<file path="config.mk">
export PLATFORM = ihp-sg13g2
export DESIGN_NAME = div_unsigned
export DESIGN_NICKNAME = d
export VERILOG_FILES = /design/src/rtl/div_pkg.sv /design/src/rtl/div_step.sv /design/src/rtl/div_unsigned.sv
export SDC_FILE = /design/constraint.sdc
export NUM_CORES = 1
export LEC_CHECK = 0
export ABC_CLOCK_PERIOD_IN_PS = 2350
export BUFFER_PORTS_ARGS = -buffer_cell sg13g2_buf_1
export CORE_MARGIN = 22
export CORE_UTILIZATION = 40
export DETAILED_ROUTE_END_ITERATION = 10
export PLACE_DENSITY = 0.73
export SLEW_MARGIN = 20
export SYNTH_ARGS = -nofsm -noshare
export SYNTH_HDL_FRONTEND = slang
export SYNTH_SLANG_ARGS = --single-unit
</file>
<file path="constraint.sdc">
create_clock -name clk -period 2.35 [get_ports clk]
set_clock_uncertainty 0.2 [all_clocks]
set_input_delay 0.235 -clock clk [delete_from_list [all_inputs] [get_ports clk]]
set_output_delay 0.235 -clock clk [all_outputs]
set_load 0.02 [all_outputs]
</file>
<file path="src/rtl/div_pkg.sv">
// div_pkg: widths and FSM encoding shared by the divider and the multiplier.
package div_pkg;
    localparam int DIV_WIDTH = 32;
    localparam int DIV_CNT_W = $clog2(DIV_WIDTH);
    typedef enum logic [1:0] {IDLE, RUN, DONE} divState_t;
endpackage

</file>
<file path="src/rtl/div_step.sv">
// div_step: one radix-2 restoring iteration on the {R,Q} pair.
module div_step #(
    parameter int WIDTH = 32
) (
    input  logic [WIDTH:0]   r,
    input  logic [WIDTH-1:0] q,
    input  logic [WIDTH-1:0] d,
    output logic [WIDTH:0]   rNext,
    output logic [WIDTH-1:0] qNext
);
    logic [WIDTH+1:0] shifted;
    logic [WIDTH+1:0] trial;
    // R < D always holds, so the extra top bit of the shift never carries data and acts as the sign slot
    always_comb begin
        shifted = {r, q[WIDTH-1]};
        trial = shifted - {2'b0, d};
        rNext = trial[WIDTH+1] ? shifted[WIDTH:0] : trial[WIDTH:0];
        qNext = {q[WIDTH-2:0], ~trial[WIDTH+1]};
    end
endmodule

</file>
<file path="src/rtl/div_unsigned.sv">
// div_unsigned: multi-cycle restoring divider, quotient on LO and remainder on HI.
module div_unsigned
    import div_pkg::*;
#(
    parameter int WIDTH = DIV_WIDTH
) (
    input  logic             clk,
    input  logic             reset_n,
    input  logic             start,
    input  logic [WIDTH-1:0] dividend,
    input  logic [WIDTH-1:0] divisor,
    output logic             busy,
    output logic             done,
    output logic [WIDTH-1:0] quotientLO,
    output logic [WIDTH-1:0] remainderHI,
    output logic             div_zero
);
    localparam int CNT_W = $clog2(WIDTH);
    localparam logic [CNT_W-1:0] LAST = CNT_W'(WIDTH - 1);
    divState_t state, nextState;
    logic [WIDTH:0] r, rNext;
    logic [WIDTH-1:0] q, qNext, d;
    logic [CNT_W-1:0] count;
    logic accept, lastStep;
    div_step #(.WIDTH(WIDTH)) step (
        .r(r),
        .q(q),
        .d(d),
        .rNext(rNext),
        .qNext(qNext)
    );
    assign busy = state != IDLE;
    assign done = state == DONE;
    always_comb begin
        accept = state == IDLE && start;
        lastStep = state == RUN && count == LAST;
        nextState = accept ? (divisor == '0 ? DONE : RUN) : lastStep ? DONE : state == DONE ? IDLE : state;
    end
    always_ff @(posedge clk or negedge reset_n) begin
        if (!reset_n) state <= IDLE;
        else state <= nextState;
    end
    // results are loaded on entry to DONE so they are already valid while done is high
    always_ff @(posedge clk or negedge reset_n) begin
        if (!reset_n) begin
            r <= '0;
            q <= '0;
            d <= '0;
            count <= '0;
            quotientLO <= '0;
            remainderHI <= '0;
            div_zero <= 1'b0;
        end else if (accept) begin
            r <= '0;
            q <= dividend;
            d <= divisor;
            count <= '0;
            if (divisor == '0) begin
                quotientLO <= '1;
                remainderHI <= dividend;
                div_zero <= 1'b1;
            end
        end else if (state == RUN) begin
            r <= rNext;
            q <= qNext;
            count <= count + 1'b1;
            if (lastStep) begin
                quotientLO <= qNext;
                remainderHI <= rNext[WIDTH-1:0];
                div_zero <= 1'b0;
            end
        end
    end
endmodule

</file>
<file path="ihp-sg13g2_excerpts/config.mk">
# From ihp-sg13g2/config.mk (excerpt)
# The design's config.mk overrides what is set with ?=.
export DONT_USE_CELLS += \
sg13g2_lgcp_1 \
sg13g2_sighold \
sg13g2_slgcp_1 \
sg13g2_dfrbp_2
export IO_PLACER_V ?= Metal2
export IO_PLACER_H ?= Metal3
export CORE_MARGIN ?= 17.5
export PLACE_DENSITY ?= 0.65
export MIN_ROUTING_LAYER    ?= Metal2
export MAX_ROUTING_LAYER    ?= Metal5
</file>
<file path="ihp-sg13g2_excerpts/tech.lef">
# From ihp-sg13g2/lef/sg13g2_tech.lef (excerpt)
LAYER Metal1
  TYPE ROUTING ;
  DIRECTION HORIZONTAL ;
  PITCH 0.42 ;
  WIDTH 0.16 ;
END Metal1
LAYER Metal2
  TYPE ROUTING ;
  DIRECTION VERTICAL ;
  PITCH 0.48 ;
  WIDTH 0.20 ;
END Metal2
LAYER Metal3
  TYPE ROUTING ;
  DIRECTION HORIZONTAL ;
  PITCH 0.42 ;
  WIDTH 0.20 ;
END Metal3
LAYER Metal4
  TYPE ROUTING ;
  DIRECTION VERTICAL ;
  PITCH 0.48 ;
  WIDTH 0.20 ;
END Metal4
LAYER Metal5
  TYPE ROUTING ;
  DIRECTION HORIZONTAL ;
  PITCH 0.42 ;
  WIDTH 0.20 ;
END Metal5
# From ihp-sg13g2/lef/sg13g2_stdcell.lef (excerpt)
SITE CoreSite
  CLASS CORE ;
  SIZE 0.48 BY 3.78 ;
END CoreSite
</file>
<file path="ihp-sg13g2_excerpts/setRC.tcl">
# From ihp-sg13g2/setRC.tcl (excerpt)
# kohm/um and pF/um, for estimates until the routed wires are extracted.
set_layer_rc -layer Metal2 -resistance 2.53519E-03 -capacitance 1.69121E-04
set_layer_rc -layer Metal3 -resistance 1.54329E-03 -capacitance 1.82832E-04
set_layer_rc -layer Metal4 -resistance 6.31424E-04 -capacitance 1.66454E-04
set_layer_rc -layer Metal5 -resistance 6.84051E-04 -capacitance 8.57431E-05
set_wire_rc -signal -resistance 2.07259E-03 -capacitance 1.73072E-04
set_wire_rc -clock -resistance 2.48603E-03 -capacitance 1.44812E-04
</file>
<file path="ihp-sg13g2_excerpts/cells.lib">
/* Excerpt of the cell library that the flow read, with its values unchanged. Cells: for some kinds
   of gate, the type with the most total area after synthesis of the first run. Some cells of the
   worst setup path after synthesis of the first run are included. Delay tables are given for some
   arcs of that path, cut to the rows and columns near its slews and loads. Where several tables fit
   an arc's edges, the slowest sets its delay; tables that set no delay on this path are left out.
   Other cells, attributes and tables are omitted. */
/* ihp-sg13g2/lib/sg13g2_stdcell_typ_1p20V_25C.lib */
library (sg13g2_stdcell_typ_1p20V_25C) {
  delay_model : table_lookup;
  capacitive_load_unit (1,pf);
  leakage_power_unit : "1pW";
  time_unit : "1ns";
  voltage_unit : "1V";
  nom_temperature : 25;
  nom_voltage : 1.2;
  operating_conditions (sg13g2_stdcell_typ_1p20V_25C) {
    process : 1;
    temperature : 25;
    voltage : 1.2;
  }
  lu_table_template (TIMING_DELAY_7x7ds1) {
    variable_1 : input_net_transition;
    variable_2 : total_output_net_capacitance;
  }
  cell (sg13g2_a21oi_1) {
    area : 9.072;
    cell_leakage_power : 114.477;
    pin (Y) {
      direction : "output";
      function : "!((A1*A2)+B1)";
    }
    pin (A1) {
      direction : "input";
      capacitance : 0.00301392;
    }
    pin (A2) {
      direction : "input";
      capacitance : 0.00304949;
    }
    pin (B1) {
      direction : "input";
      capacitance : 0.00287829;
    }
  }
  cell (sg13g2_a221oi_1) {
    area : 14.5152;
    pin (Y) {
      direction : "output";
      function : "!((A1*A2)+(B1*B2)+C1)";
      timing () {
        related_pin : "A2";
        timing_sense : negative_unate;
        timing_type : combinational;
        when : "(A1 * B1 * !B2 * !C1)";
        cell_rise (TIMING_DELAY_7x7ds1) {
          index_1 ("0.0186, 0.0966");
          index_2 ("0.001, 0.0234");
          values ( \
            "0.118621, 0.318279", \
            "0.148888, 0.349803" \
          );
        }
      }
    }
    pin (A1) {
      direction : "input";
      capacitance : 0.00296655;
    }
    pin (A2) {
      direction : "input";
      capacitance : 0.00300247;
    }
    pin (B1) {
      direction : "input";
      capacitance : 0.00292453;
    }
    pin (B2) {
      direction : "input";
      capacitance : 0.00302059;
    }
    pin (C1) {
      direction : "input";
      capacitance : 0.0028559;
    }
  }
  cell (sg13g2_buf_4) {
    area : 14.5152;
    pin (X) {
      direction : "output";
      function : "A";
      timing () {
        related_pin : "A";
        timing_sense : positive_unate;
        timing_type : combinational;
        cell_rise (TIMING_DELAY_7x7ds1) {
          index_1 ("0.0186, 0.0966, 0.174, 0.3294");
          index_2 ("0.001, 0.0936, 0.156");
          values ( \
            "0.0708627, 0.146472, 0.190494", \
            "0.112562, 0.189354, 0.233147", \
            "0.142069, 0.221334, 0.264958", \
            "0.186016, 0.270647, 0.313167" \
          );
        }
      }
    }
    pin (A) {
      direction : "input";
      capacitance : 0.00370215;
    }
  }
  cell (sg13g2_dfrbpq_1) {
    area : 48.9888;
    cell_leakage_power : 510.516;
    pin (Q) {
      direction : "output";
      function : "IQ";
    }
    pin (CLK) {
      direction : "input";
      capacitance : 0.00276968;
    }
    pin (D) {
      direction : "input";
      capacitance : 0.00141962;
    }
    pin (RESET_B) {
      direction : "input";
      capacitance : 0.00508666;
    }
    ff (IQ,IQN) {
      clear : "RESET_B'";
      clocked_on : "CLK";
      next_state : "D";
    }
  }
  cell (sg13g2_mux2_1) {
    area : 18.144;
    pin (X) {
      direction : "output";
      function : "(!S*A0)+(S*A1)";
      timing () {
        related_pin : "A0";
        timing_sense : positive_unate;
        timing_type : combinational;
        cell_fall (TIMING_DELAY_7x7ds1) {
          index_1 ("0.0186, 0.0966");
          index_2 ("0.001, 0.0234");
          values ( \
            "0.0971854, 0.171616", \
            "0.128783, 0.204304" \
          );
        }
      }
    }
    pin (A0) {
      direction : "input";
      capacitance : 0.00278055;
    }
    pin (A1) {
      direction : "input";
      capacitance : 0.00288461;
    }
    pin (S) {
      direction : "input";
      capacitance : 0.00505031;
    }
  }
  cell (sg13g2_nand2_1) {
    area : 7.2576;
    cell_leakage_power : 81.2456;
    pin (Y) {
      direction : "output";
      function : "!(A*B)";
    }
    pin (A) {
      direction : "input";
      capacitance : 0.00288593;
    }
    pin (B) {
      direction : "input";
      capacitance : 0.00297812;
    }
  }
  cell (sg13g2_o21ai_1) {
    area : 9.072;
    cell_leakage_power : 126.64;
    pin (Y) {
      direction : "output";
      function : "!((A1+A2)*B1)";
    }
    pin (A1) {
      direction : "input";
      capacitance : 0.00337155;
    }
    pin (A2) {
      direction : "input";
      capacitance : 0.0033406;
    }
    pin (B1) {
      direction : "input";
      capacitance : 0.00320963;
    }
  }
  cell (sg13g2_or4_1) {
    area : 14.5152;
    pin (X) {
      direction : "output";
      function : "(A+B+C+D)";
      timing () {
        related_pin : "C";
        timing_sense : positive_unate;
        timing_type : combinational;
        cell_rise (TIMING_DELAY_7x7ds1) {
          index_1 ("0.0186, 0.0966");
          index_2 ("0.001, 0.0234");
          values ( \
            "0.0632132, 0.130249", \
            "0.102769, 0.170499" \
          );
        }
      }
    }
    pin (A) {
      direction : "input";
      capacitance : 0.00258785;
    }
    pin (B) {
      direction : "input";
      capacitance : 0.00249715;
    }
    pin (C) {
      direction : "input";
      capacitance : 0.00246439;
    }
    pin (D) {
      direction : "input";
      capacitance : 0.00238229;
    }
  }
  cell (sg13g2_xnor2_1) {
    area : 14.5152;
    cell_leakage_power : 194.767;
    pin (Y) {
      direction : "output";
      function : "!(A^B)";
    }
    pin (A) {
      direction : "input";
      capacitance : 0.00562179;
    }
    pin (B) {
      direction : "input";
      capacitance : 0.00508831;
    }
  }
}
</file>
# Use of the excerpt's cells after synthesis of the first run

Instances and area:

| cell type                     | count | area (sq um) |
|---|---|---|
| dfrbpq_1                      | 169   | 8279.1 |
| o21ai_1                       | 112   | 1016.1 |
| nand2_1                       | 120   | 870.9 |
| xnor2_1                       | 54    | 783.8 |
| a21oi_1                       | 71    | 644.1 |
| a221oi_1                      | 42    | 609.6 |
| mux2_1                        | 27    | 489.9 |
| or4_1                         | 6     | 87.1 |
| buf_4                         | 5     | 72.6 |
| types not in the excerpt (29) | 496   | 4358.8 |
| all cells                     | 1102  | 17212.0 |

# Slew, load and delay along the worst setup path after synthesis of the first run

No wires, ideal clock.

Kind: register to register
Clock arrival at the launching flip-flop: 0.0000 ns

Arcs:

| cell type | pins   | transitions | input slew (ns) | fanout | load (pF) | cell delay (ns) |
|---|---|---|---|---|---|---|
| dfrbpq_1  | CLK->Q | rise->rise  | 0.0000          | 3      | 0.0085    | 0.1691 |
| nor2b_2   | B_N->Y | rise->rise  | 0.0458          | 4      | 0.0148    | 0.1327 |
| a221oi_1  | B2->Y  | rise->fall  | 0.0831          | 1      | 0.0030    | 0.0836 |
| a221oi_1  | A2->Y  | fall->rise  | 0.0741          | 1      | 0.0039    | 0.1658 |
| buf_4     | A->X   | rise->rise  | 0.1194          | 6      | 0.0229    | 0.1396 |
| or4_1     | C->X   | rise->rise  | 0.0439          | 3      | 0.0088    | 0.0993 |
| a21o_1    | A1->X  | rise->rise  | 0.0500          | 1      | 0.0039    | 0.1042 |
| buf_4     | A->X   | rise->rise  | 0.0329          | 6      | 0.0173    | 0.0918 |
| a21o_1    | A1->X  | rise->rise  | 0.0351          | 4      | 0.0118    | 0.1224 |
| a221oi_1  | A1->Y  | rise->fall  | 0.0622          | 1      | 0.0030    | 0.0810 |
| nor3_1    | A->Y   | fall->rise  | 0.0774          | 3      | 0.0133    | 0.2060 |
| mux2_1    | S->X   | rise->fall  | 0.2043          | 1      | 0.0024    | 0.2034 |
| or4_1     | C->X   | fall->fall  | 0.0340          | 1      | 0.0051    | 0.1870 |
| xnor2_1   | B->Y   | fall->rise  | 0.0487          | 2      | 0.0061    | 0.0889 |
| a21oi_1   | A2->Y  | rise->fall  | 0.0841          | 1      | 0.0027    | 0.0758 |
| mux2_1    | A0->X  | fall->fall  | 0.0549          | 1      | 0.0014    | 0.1133 |

Arrival: 2.0639 ns
Required time: 2.0279 ns
Setup slack: -0.0360 ns

==> results of run 1 <==
## layer usage
metal / up-vias / wire length (microns) / share of wire / global-route usage
Metal5: - / 20 / 0.00048 / 0
Metal4: 4 / 1980 / 0.048 / 0.00245
Metal3: 326 / 17300 / 0.42 / 0.129
Metal2: 4245 / 22300 / 0.54 / 0.223
Metal1: 4681 / - / - / -
## path summary, 6_finish.rpt
check,startpoint,cells past startpoint,endpoint,slack (ns)
worst max-delay path,d[0]$_DFFE_PN0P_,18,remainderHI[31]$_DFFE_PN0P_,-0.19
worst min-delay path,quotientLO[23]$_DFFE_PN0P_,2,quotientLO[23]$_DFFE_PN0P_,0.08
worst max register to register,d[0]$_DFFE_PN0P_,18,remainderHI[31]$_DFFE_PN0P_,-0.19
worst min register to register,quotientLO[23]$_DFFE_PN0P_,2,quotientLO[23]$_DFFE_PN0P_,0.08
max in group asynchronous,reset_n,4,q[13]$_DFFE_PN0P_,1.24
min in group asynchronous,reset_n,2,remainderHI[1]$_DFFE_PN0P_,0.22
## sequential cells by signal (all words and copies together) (netlist names)
| register | flops |
|---|---|
| q | 32 |
| d | 32 |
| quotientLO | 32 |
| remainderHI | 32 |
| div_zero | 1 |
| count | 5 |
| state | 2 |
| r | 33 |
## metrics by stage
stage | TNS [ns] | hold WS [ns] | util | cells | cell area (sq um)
floorplan | 0 | 0.0728 | - | 1102 | 17200
global placement | -4.57 | 0.0769 | 0.449 | 1348 | 19000
detailed placement | -6.98 | 0.0801 | 0.450 | 1349 | 19000
CTS | -2.36 | 0.0688 | 0.516 | 1482 | 21800
global route | -21.42 | 0.106 | 0.520 | 1489 | 22000
finish | -6.71 | 0.0843 | 0.520 | 1489 | 22000
## worst min-delay path, stage by stage (launching register included)
cell and delay (ns):
dfrbpq_1 0.17, inv_1 0.03, a21oi_1 0.05
## kinds of logic after synthesis
| logic type | count (synthesis) | share of synthesized area |
|---|---|---|
| and+or+nand+nor | 380 | 0.194 |
| AOI/OAI and AO/OA | 272 | 0.163 |
| buffers and inverters | 187 | 0.0766 |
| DFF | 169 | 0.481 |
| xor gates and xnor gates | 67 | 0.0565 |
| muxes | 27 | 0.0285 |
## power by group through the flow
stage	clock, uW	combinational, uW	sequential [uW]
3_3_place_gp	0	7140	6430
3_5_place_dp	0	7290	6470
5_1_grt	3130	8790	6560
4_1_cts	3000	7670	6450
2_1_floorplan	0	5140	6420
6_report	2990	8050	6450
## layout by cell type, fill, tap and decap left out, types with 42 or more instances in the layout
cell and instances:
nand2_1 109, dfrbpq_1 167, nor3_1 67, dlygate4sd3_1 64, inv_1 104, a221oi_1 42, o21ai_1 112, a21oi_1 68
buf_1 320, xnor2_1 54
## final cells by class
cell class / instances / area, sq um
fill: 2381 / 20300
inverter: 97 / 532
clock inverter: 9 / 49.0
multi-input combinational: 746 / 7780
timing repair buffer: 419 / 3840
sequential: 169 / 8280
clock buffer: 49 / 1500
## what timing repair did
| action | 4_1_cts | 5_1_grt |
|---|---|---|
| pin swaps | 43 | 38 |
| hold endpoints to repair | 96 | 0 |
| setup buffers | 11 | 8 |
| endpoints found under the setup margin | 66 | 67 |
| gates resized for setup | 25 | 24 |
| hold buffers | 64 | 0 |
==> flow_summary.ini, run 1 <==
[clock_tree]
cts_num_sinks = 169
root_buffer = buf_8
clk_latency_ns = 0.38
ctsHtreeMaxLevel = 5
cts_buffers = 49
clock_path_buffers = 3
cts_tree = built
cts.clk_slew.worst_paths_ns = 0.03

[floorplan]
core.rowCount = 54
die_area_sq_mm = 0.0632
io_pins = 134
dieWidth_microns = 251
start_util = 0.407
core_area_sq_mm = 0.0423
chipHeight_microns = 251
n_tap_cell = 0

[setup_path]
arrival_ns = 2.60
crit_top_cell = nor4_2
crit_type = flop to flop
cp_slowest_stage_delay_ns = 0.21
path_cells = nor2b_2 -> a221oi_1 -> a221oi_1 -> buf_1 -> nor3_2 -> o21ai_1 -> buf_2 -> a21oi_2 -> buf_2 -> nor4_2 -> nor4_2 -> and3_2 -> buf_8 -> buf_1 -> nor4_2 -> xnor2_1 -> a21oi_1 -> mux2_1
critPathBufInv = 5
path_max_fanout = 4
slowest_stage = a221oi_1
required_ns = 2.40
endpoint_kind = flop
critPathTopFamily = simple AND/OR/NAND/NOR gates
crit_path_start_kind = flop

[drt]
drtPass1Iterations = 5
postRouteAntennaNets = 0
initialDrtViolationCount = 684
route.detailed.drc = 0
vias = 9256
wl_per_cell_microns = 27.9
routed_wl_mm = 41.6
avgViaCountPerCell = 6.22

[yosys]
ys_ff_latch = 169
synthDistinctLibCells = 38
post-synth-top-count-cell = dfrbpq_1
yosysSeqAreaShare = 0.481
synth_commonest_cells = dfrbpq_1 (169), nand2_1 (120), o21ai_1 (112)
synth_warnings = 1
yosys.area.top_type = dfrbpq_1
syn_nets = 1169
syn_inst = 1102
synth.avg_cell_area_sq_um = 15.6
synth_ff_type = dfrbpq_1
syn-cell-area_sq_mm = 0.0172
synthTopCellsByArea = dfrbpq_1 (48%), o21ai_1 (5.9%), nand2_1 (5.1%)
synth_top_area_share = 0.481

[grt]
antenna_found_initial = 0
grt_pass1_vias = 9194
overflow = 0
grt_start_max_net_pins = 17
track_usage = 0.0861
grt_pass1_wl_mm = 62.8

[sta]
drv_fanout = 1
worstMarginPinSlew_ns = 0.491
fin_crit_sh = 1.08
setup_violations = 64
slew_headroom = 0.804
fin_crit_ns = 2.54
rsz0062_at_grt = yes
max_freq_ghz = 0.393
finalHoldViolCount = 0
final_max_slew_viol_count = 0
worst_slack_ns = -0.195

[pwr]
switching_share = 0.348
leakage_uw = 1.42
power_frac_comb = 0.460
p_int_uw = 11400
switchingPower_uw = 6080
power_uw = 17500
power_frac_clock = 0.171
power.density_mw_per_mm2 = 795
irDropWorstVdd_uv = 16800
power_frac_seq = 0.369

[placement]
place_hpwl_mm = 32.5
gp_congestion = 0.507
place_ws_ns = -0.184
port_buffers = 133

[layout]
layout.nets = 1549
area_growth_pct = 27.8
antenna-diode-count = 0
drive_gt1_frac = 0.0974

[status]
violations = fanout limit, setup timing
outcome = finished with violations

[min_path]
hold_class = flop to flop

[flow_run]
max_cap_viol_count = 0
Note: power is estimated with default switching activity, not from simulation.
==> run 2: changes to the inputs <==
--- a/config.mk
+++ b/config.mk
@@ -5,13 +5,14 @@
 export SDC_FILE = /design/constraint.sdc
 export NUM_CORES = 1
 export LEC_CHECK = 0
+export ABC_AREA = 1
 export ABC_CLOCK_PERIOD_IN_PS = 2350
 export BUFFER_PORTS_ARGS = -buffer_cell sg13g2_buf_1
 export CORE_MARGIN = 22
 export CORE_UTILIZATION = 40
 export DETAILED_ROUTE_END_ITERATION = 10
 export PLACE_DENSITY = 0.73
-export SLEW_MARGIN = 20
+export SLEW_MARGIN = 10
 export SYNTH_ARGS = -nofsm -noshare
 export SYNTH_HDL_FRONTEND = slang
 export SYNTH_SLANG_ARGS = --single-unit
==> run 2 against run 1 <==
- hold slack worse by 0.050 ns
- via count up 13%
- global-route usage up 1.6 points
- synthesized cell count up 2.5%
- area after synthesis down 4.1%
- non-clock buffer count up 240
- fmax down 36%
- the run still ends with fanout limit, setup timing unresolved
- critical path depth up 18
- sequential cell count unchanged
- register-to-register slack worse by 1.4 ns
- die area down 3.4%
- core utilization up 6.0 points
==> flow_summary.ini, run 2 <==
[drt]
routed_wl_mm = 47.7
wl_metal3_mm = 19.3
wl_metal4_mm = 5.64
route.detailed.drc = 0
drtPass1Iterations = 5
initialDrtViolationCount = 872
avgViaCountPerCell = 5.79
postRouteAntennaNets = 0
wl_per_cell_microns = 26.5
wl_metal2_mm = 22.7
vias = 10400

[sta]
setup_violations = 67
rsz0062_at_grt = yes
setup_tns_ns = -99.57
final_max_slew_viol_count = 0
drv_fanout = 1
finalHoldViolCount = 0
max_freq_ghz = 0.253
worst_slack_ns = -1.61
worstMarginPinSlew_ns = 0.325
fin_crit_ns = 3.96
slew_headroom = 0.871
fin_crit_sh = 1.68

[flow_run]
max_cap_viol_count = 0

[yosys]
synth_ff_type = dfrbpq_1
synth_commonest_cells = nand2_1 (254), dfrbpq_1 (169), inv_1 (141)
synth_top_area_share = 0.502
synth_compound_area_frac = 0.0893
synthTopCellsByArea = dfrbpq_1 (50%), nand2_1 (11%), nand2_2 (6.1%)
synth_simple_gate_area_frac = 0.298
ys_ff_latch = 169
synthDistinctLibCells = 28
syn-cell-area_sq_mm = 0.0165
yosys.area.top_type = dfrbpq_1
post-synth-top-count-cell = nand2_1
synth_xor_area_frac = 0.0255
syn_nets = 1196
synth.avg_cell_area_sq_um = 14.6
synth_warnings = 1
syn_inst = 1129
synth_comb_area_leader = simple AND/OR/NAND/NOR gates
synth_mux_area_frac = 0.0111
yosysSeqAreaShare = 0.502

[floorplan]
core.rowCount = 53
n_tap_cell = 0
chipHeight_microns = 247
die_area_sq_mm = 0.0611
start_util = 0.406
dieWidth_microns = 247
io_pins = 134
core_area_sq_mm = 0.0407

[layout]
final_cell_mix = buf_1 (562), nand2_1 (214), dfrbpq_1 (165)
final_area_sq_mm = 0.0236
drive_gt1_frac = 0.160
fill_cells = 2115
top_register = r
final_common_cell = buf_1
area_growth_pct = 42.8
antenna-diode-count = 0
largest_reg_flops = 33
layout.nets = 1862

[min_path]
hold_class = input port to flop
min_from = start
hold_depth = 6

[clock_tree]
cts.clk_slew.worst_paths_ns = 0.03
cts_num_sinks = 169
cts_buffers = 49
root_buffer = buf_8
ctsHtreeMaxLevel = 5
clock_path_buffers = 3
cts_tree = built
clk_latency_ns = 0.38

[placement]
port_buffers = 133
gp_congestion = 0.533
place_hpwl_mm = 29.5
placedInstanceArea_sq_mm = 0.0187
place_ws_ns = -1.05

[setup_path]
reg2reg_depth = 36
required_ns = 2.41
endpoint_kind = flop
path_max_fanout = 3
crit_type = flop to flop
slowest_stage = dfrbpq_2
arrival_ns = 4.01
r2r_start = d[2]$_DFFE_PN0P_
crit_start = d[2]$_DFFE_PN0P_
crit_path_start_kind = flop
cp_slowest_stage_delay_ns = 0.20
crit_top_cell = nand3_1

[grt]
antenna_found_initial = 0
grt_pass1_wl_mm = 71.4
track_usage = 0.102
grt_pass1_vias = 10200
grt_start_max_net_pins = 17
overflow = 0

[status]
outcome = finished with violations
violations = fanout limit, setup timing
[run 2: cell types whose count changed after synthesis, moves of 27 or more]
cell      before  now
nand2b_1      34    6
nand2_1      120  254
nand2_2        0   93
a221oi_1      42    0
buf_1         74   31
nor2_1        45  104
nor3_1        71    2
o21ai_1      112   57
inv_1         96  141
a21oi_1       71   44
nand3_1       12   53
xnor2_1       54   21
[run 2: layout make-up]
cell class                 count  area [sq um]  area share
clock inverter                 9          49.0     0.00208
clock buffer                  50          1510      0.0641
sequential                   169          8290       0.352
inverter                     142           780      0.0331
multi-input combinational    774          7250       0.307
timing repair buffer         659          5690       0.242
[run 2: cells by family after synthesis]
kind of cell,count (synthesis)
flip-flops,169
buffers and inverters,186
AND/OR/NAND/NOR,584
AO/OA/AOI/OAI,151
XOR/XNOR,29
multiplexers,10
[run 2: per-layer routing]
| metal | part of all wire | GRT usage | up-vias |
|---|---|---|---|
| Metal1 | - | - | 5039 |
| Metal2 | 0.48 | 0.249 | 4728 |
| Metal3 | 0.40 | 0.147 | 650 |
| Metal4 | 0.12 | 0.0253 | 17 |
| Metal5 | 0.0025 | 0 | - |
[run 2: what timing repair did]
item,CTS,global route
gates cloned,0,0
setup buffers,248,41
endpoints found under the hold margin,80,0
hold buffers,64,0
setup endpoints to repair,67,67
resized for setup,36,50
pin swaps,14,29
[run 2: final timing paths]
check,slack (ns),endpoint
worst max-delay path,-1.61,r[32]$_DFFE_PN0P_
worst min-delay path,0.03,count[0]$_DFFE_PN0P_
worst max register to register,-1.61,r[32]$_DFFE_PN0P_
worst min register to register,0.09,div_zero$_DFFE_PN0P_
max in group asynchronous,1.27,remainderHI[25]$_DFFE_PN0P_
min in group asynchronous,0.09,remainderHI[28]$_DFFE_PN0P_
[run 2: metrics by stage]
stage / util / std cells / hold WS (ns)
after floorplan: - / 1129 / 0.0659
after global placement: 0.461 / 1424 / 0.0770
after detailed placement: 0.461 / 1424 / 0.0807
after CTS: 0.572 / 1791 / 0.0341
after global routing: 0.579 / 1803 / 0.0518
final: 0.579 / 1803 / 0.0344
[run 2: critical path: cells and delay by family (launching register included)]
kind                   cells  cell delay, ns
AO/OA/AOI/OAI              1            0.13
XOR/XNOR                   1            0.13
buffers and inverters      2            0.17
flip-flops                 1            0.20
AND/OR/NAND/NOR           32            3.03
Power of run 2 is not shown: default switching activity piles up to over one toggle a cycle in this logic, so the estimate is an artifact.
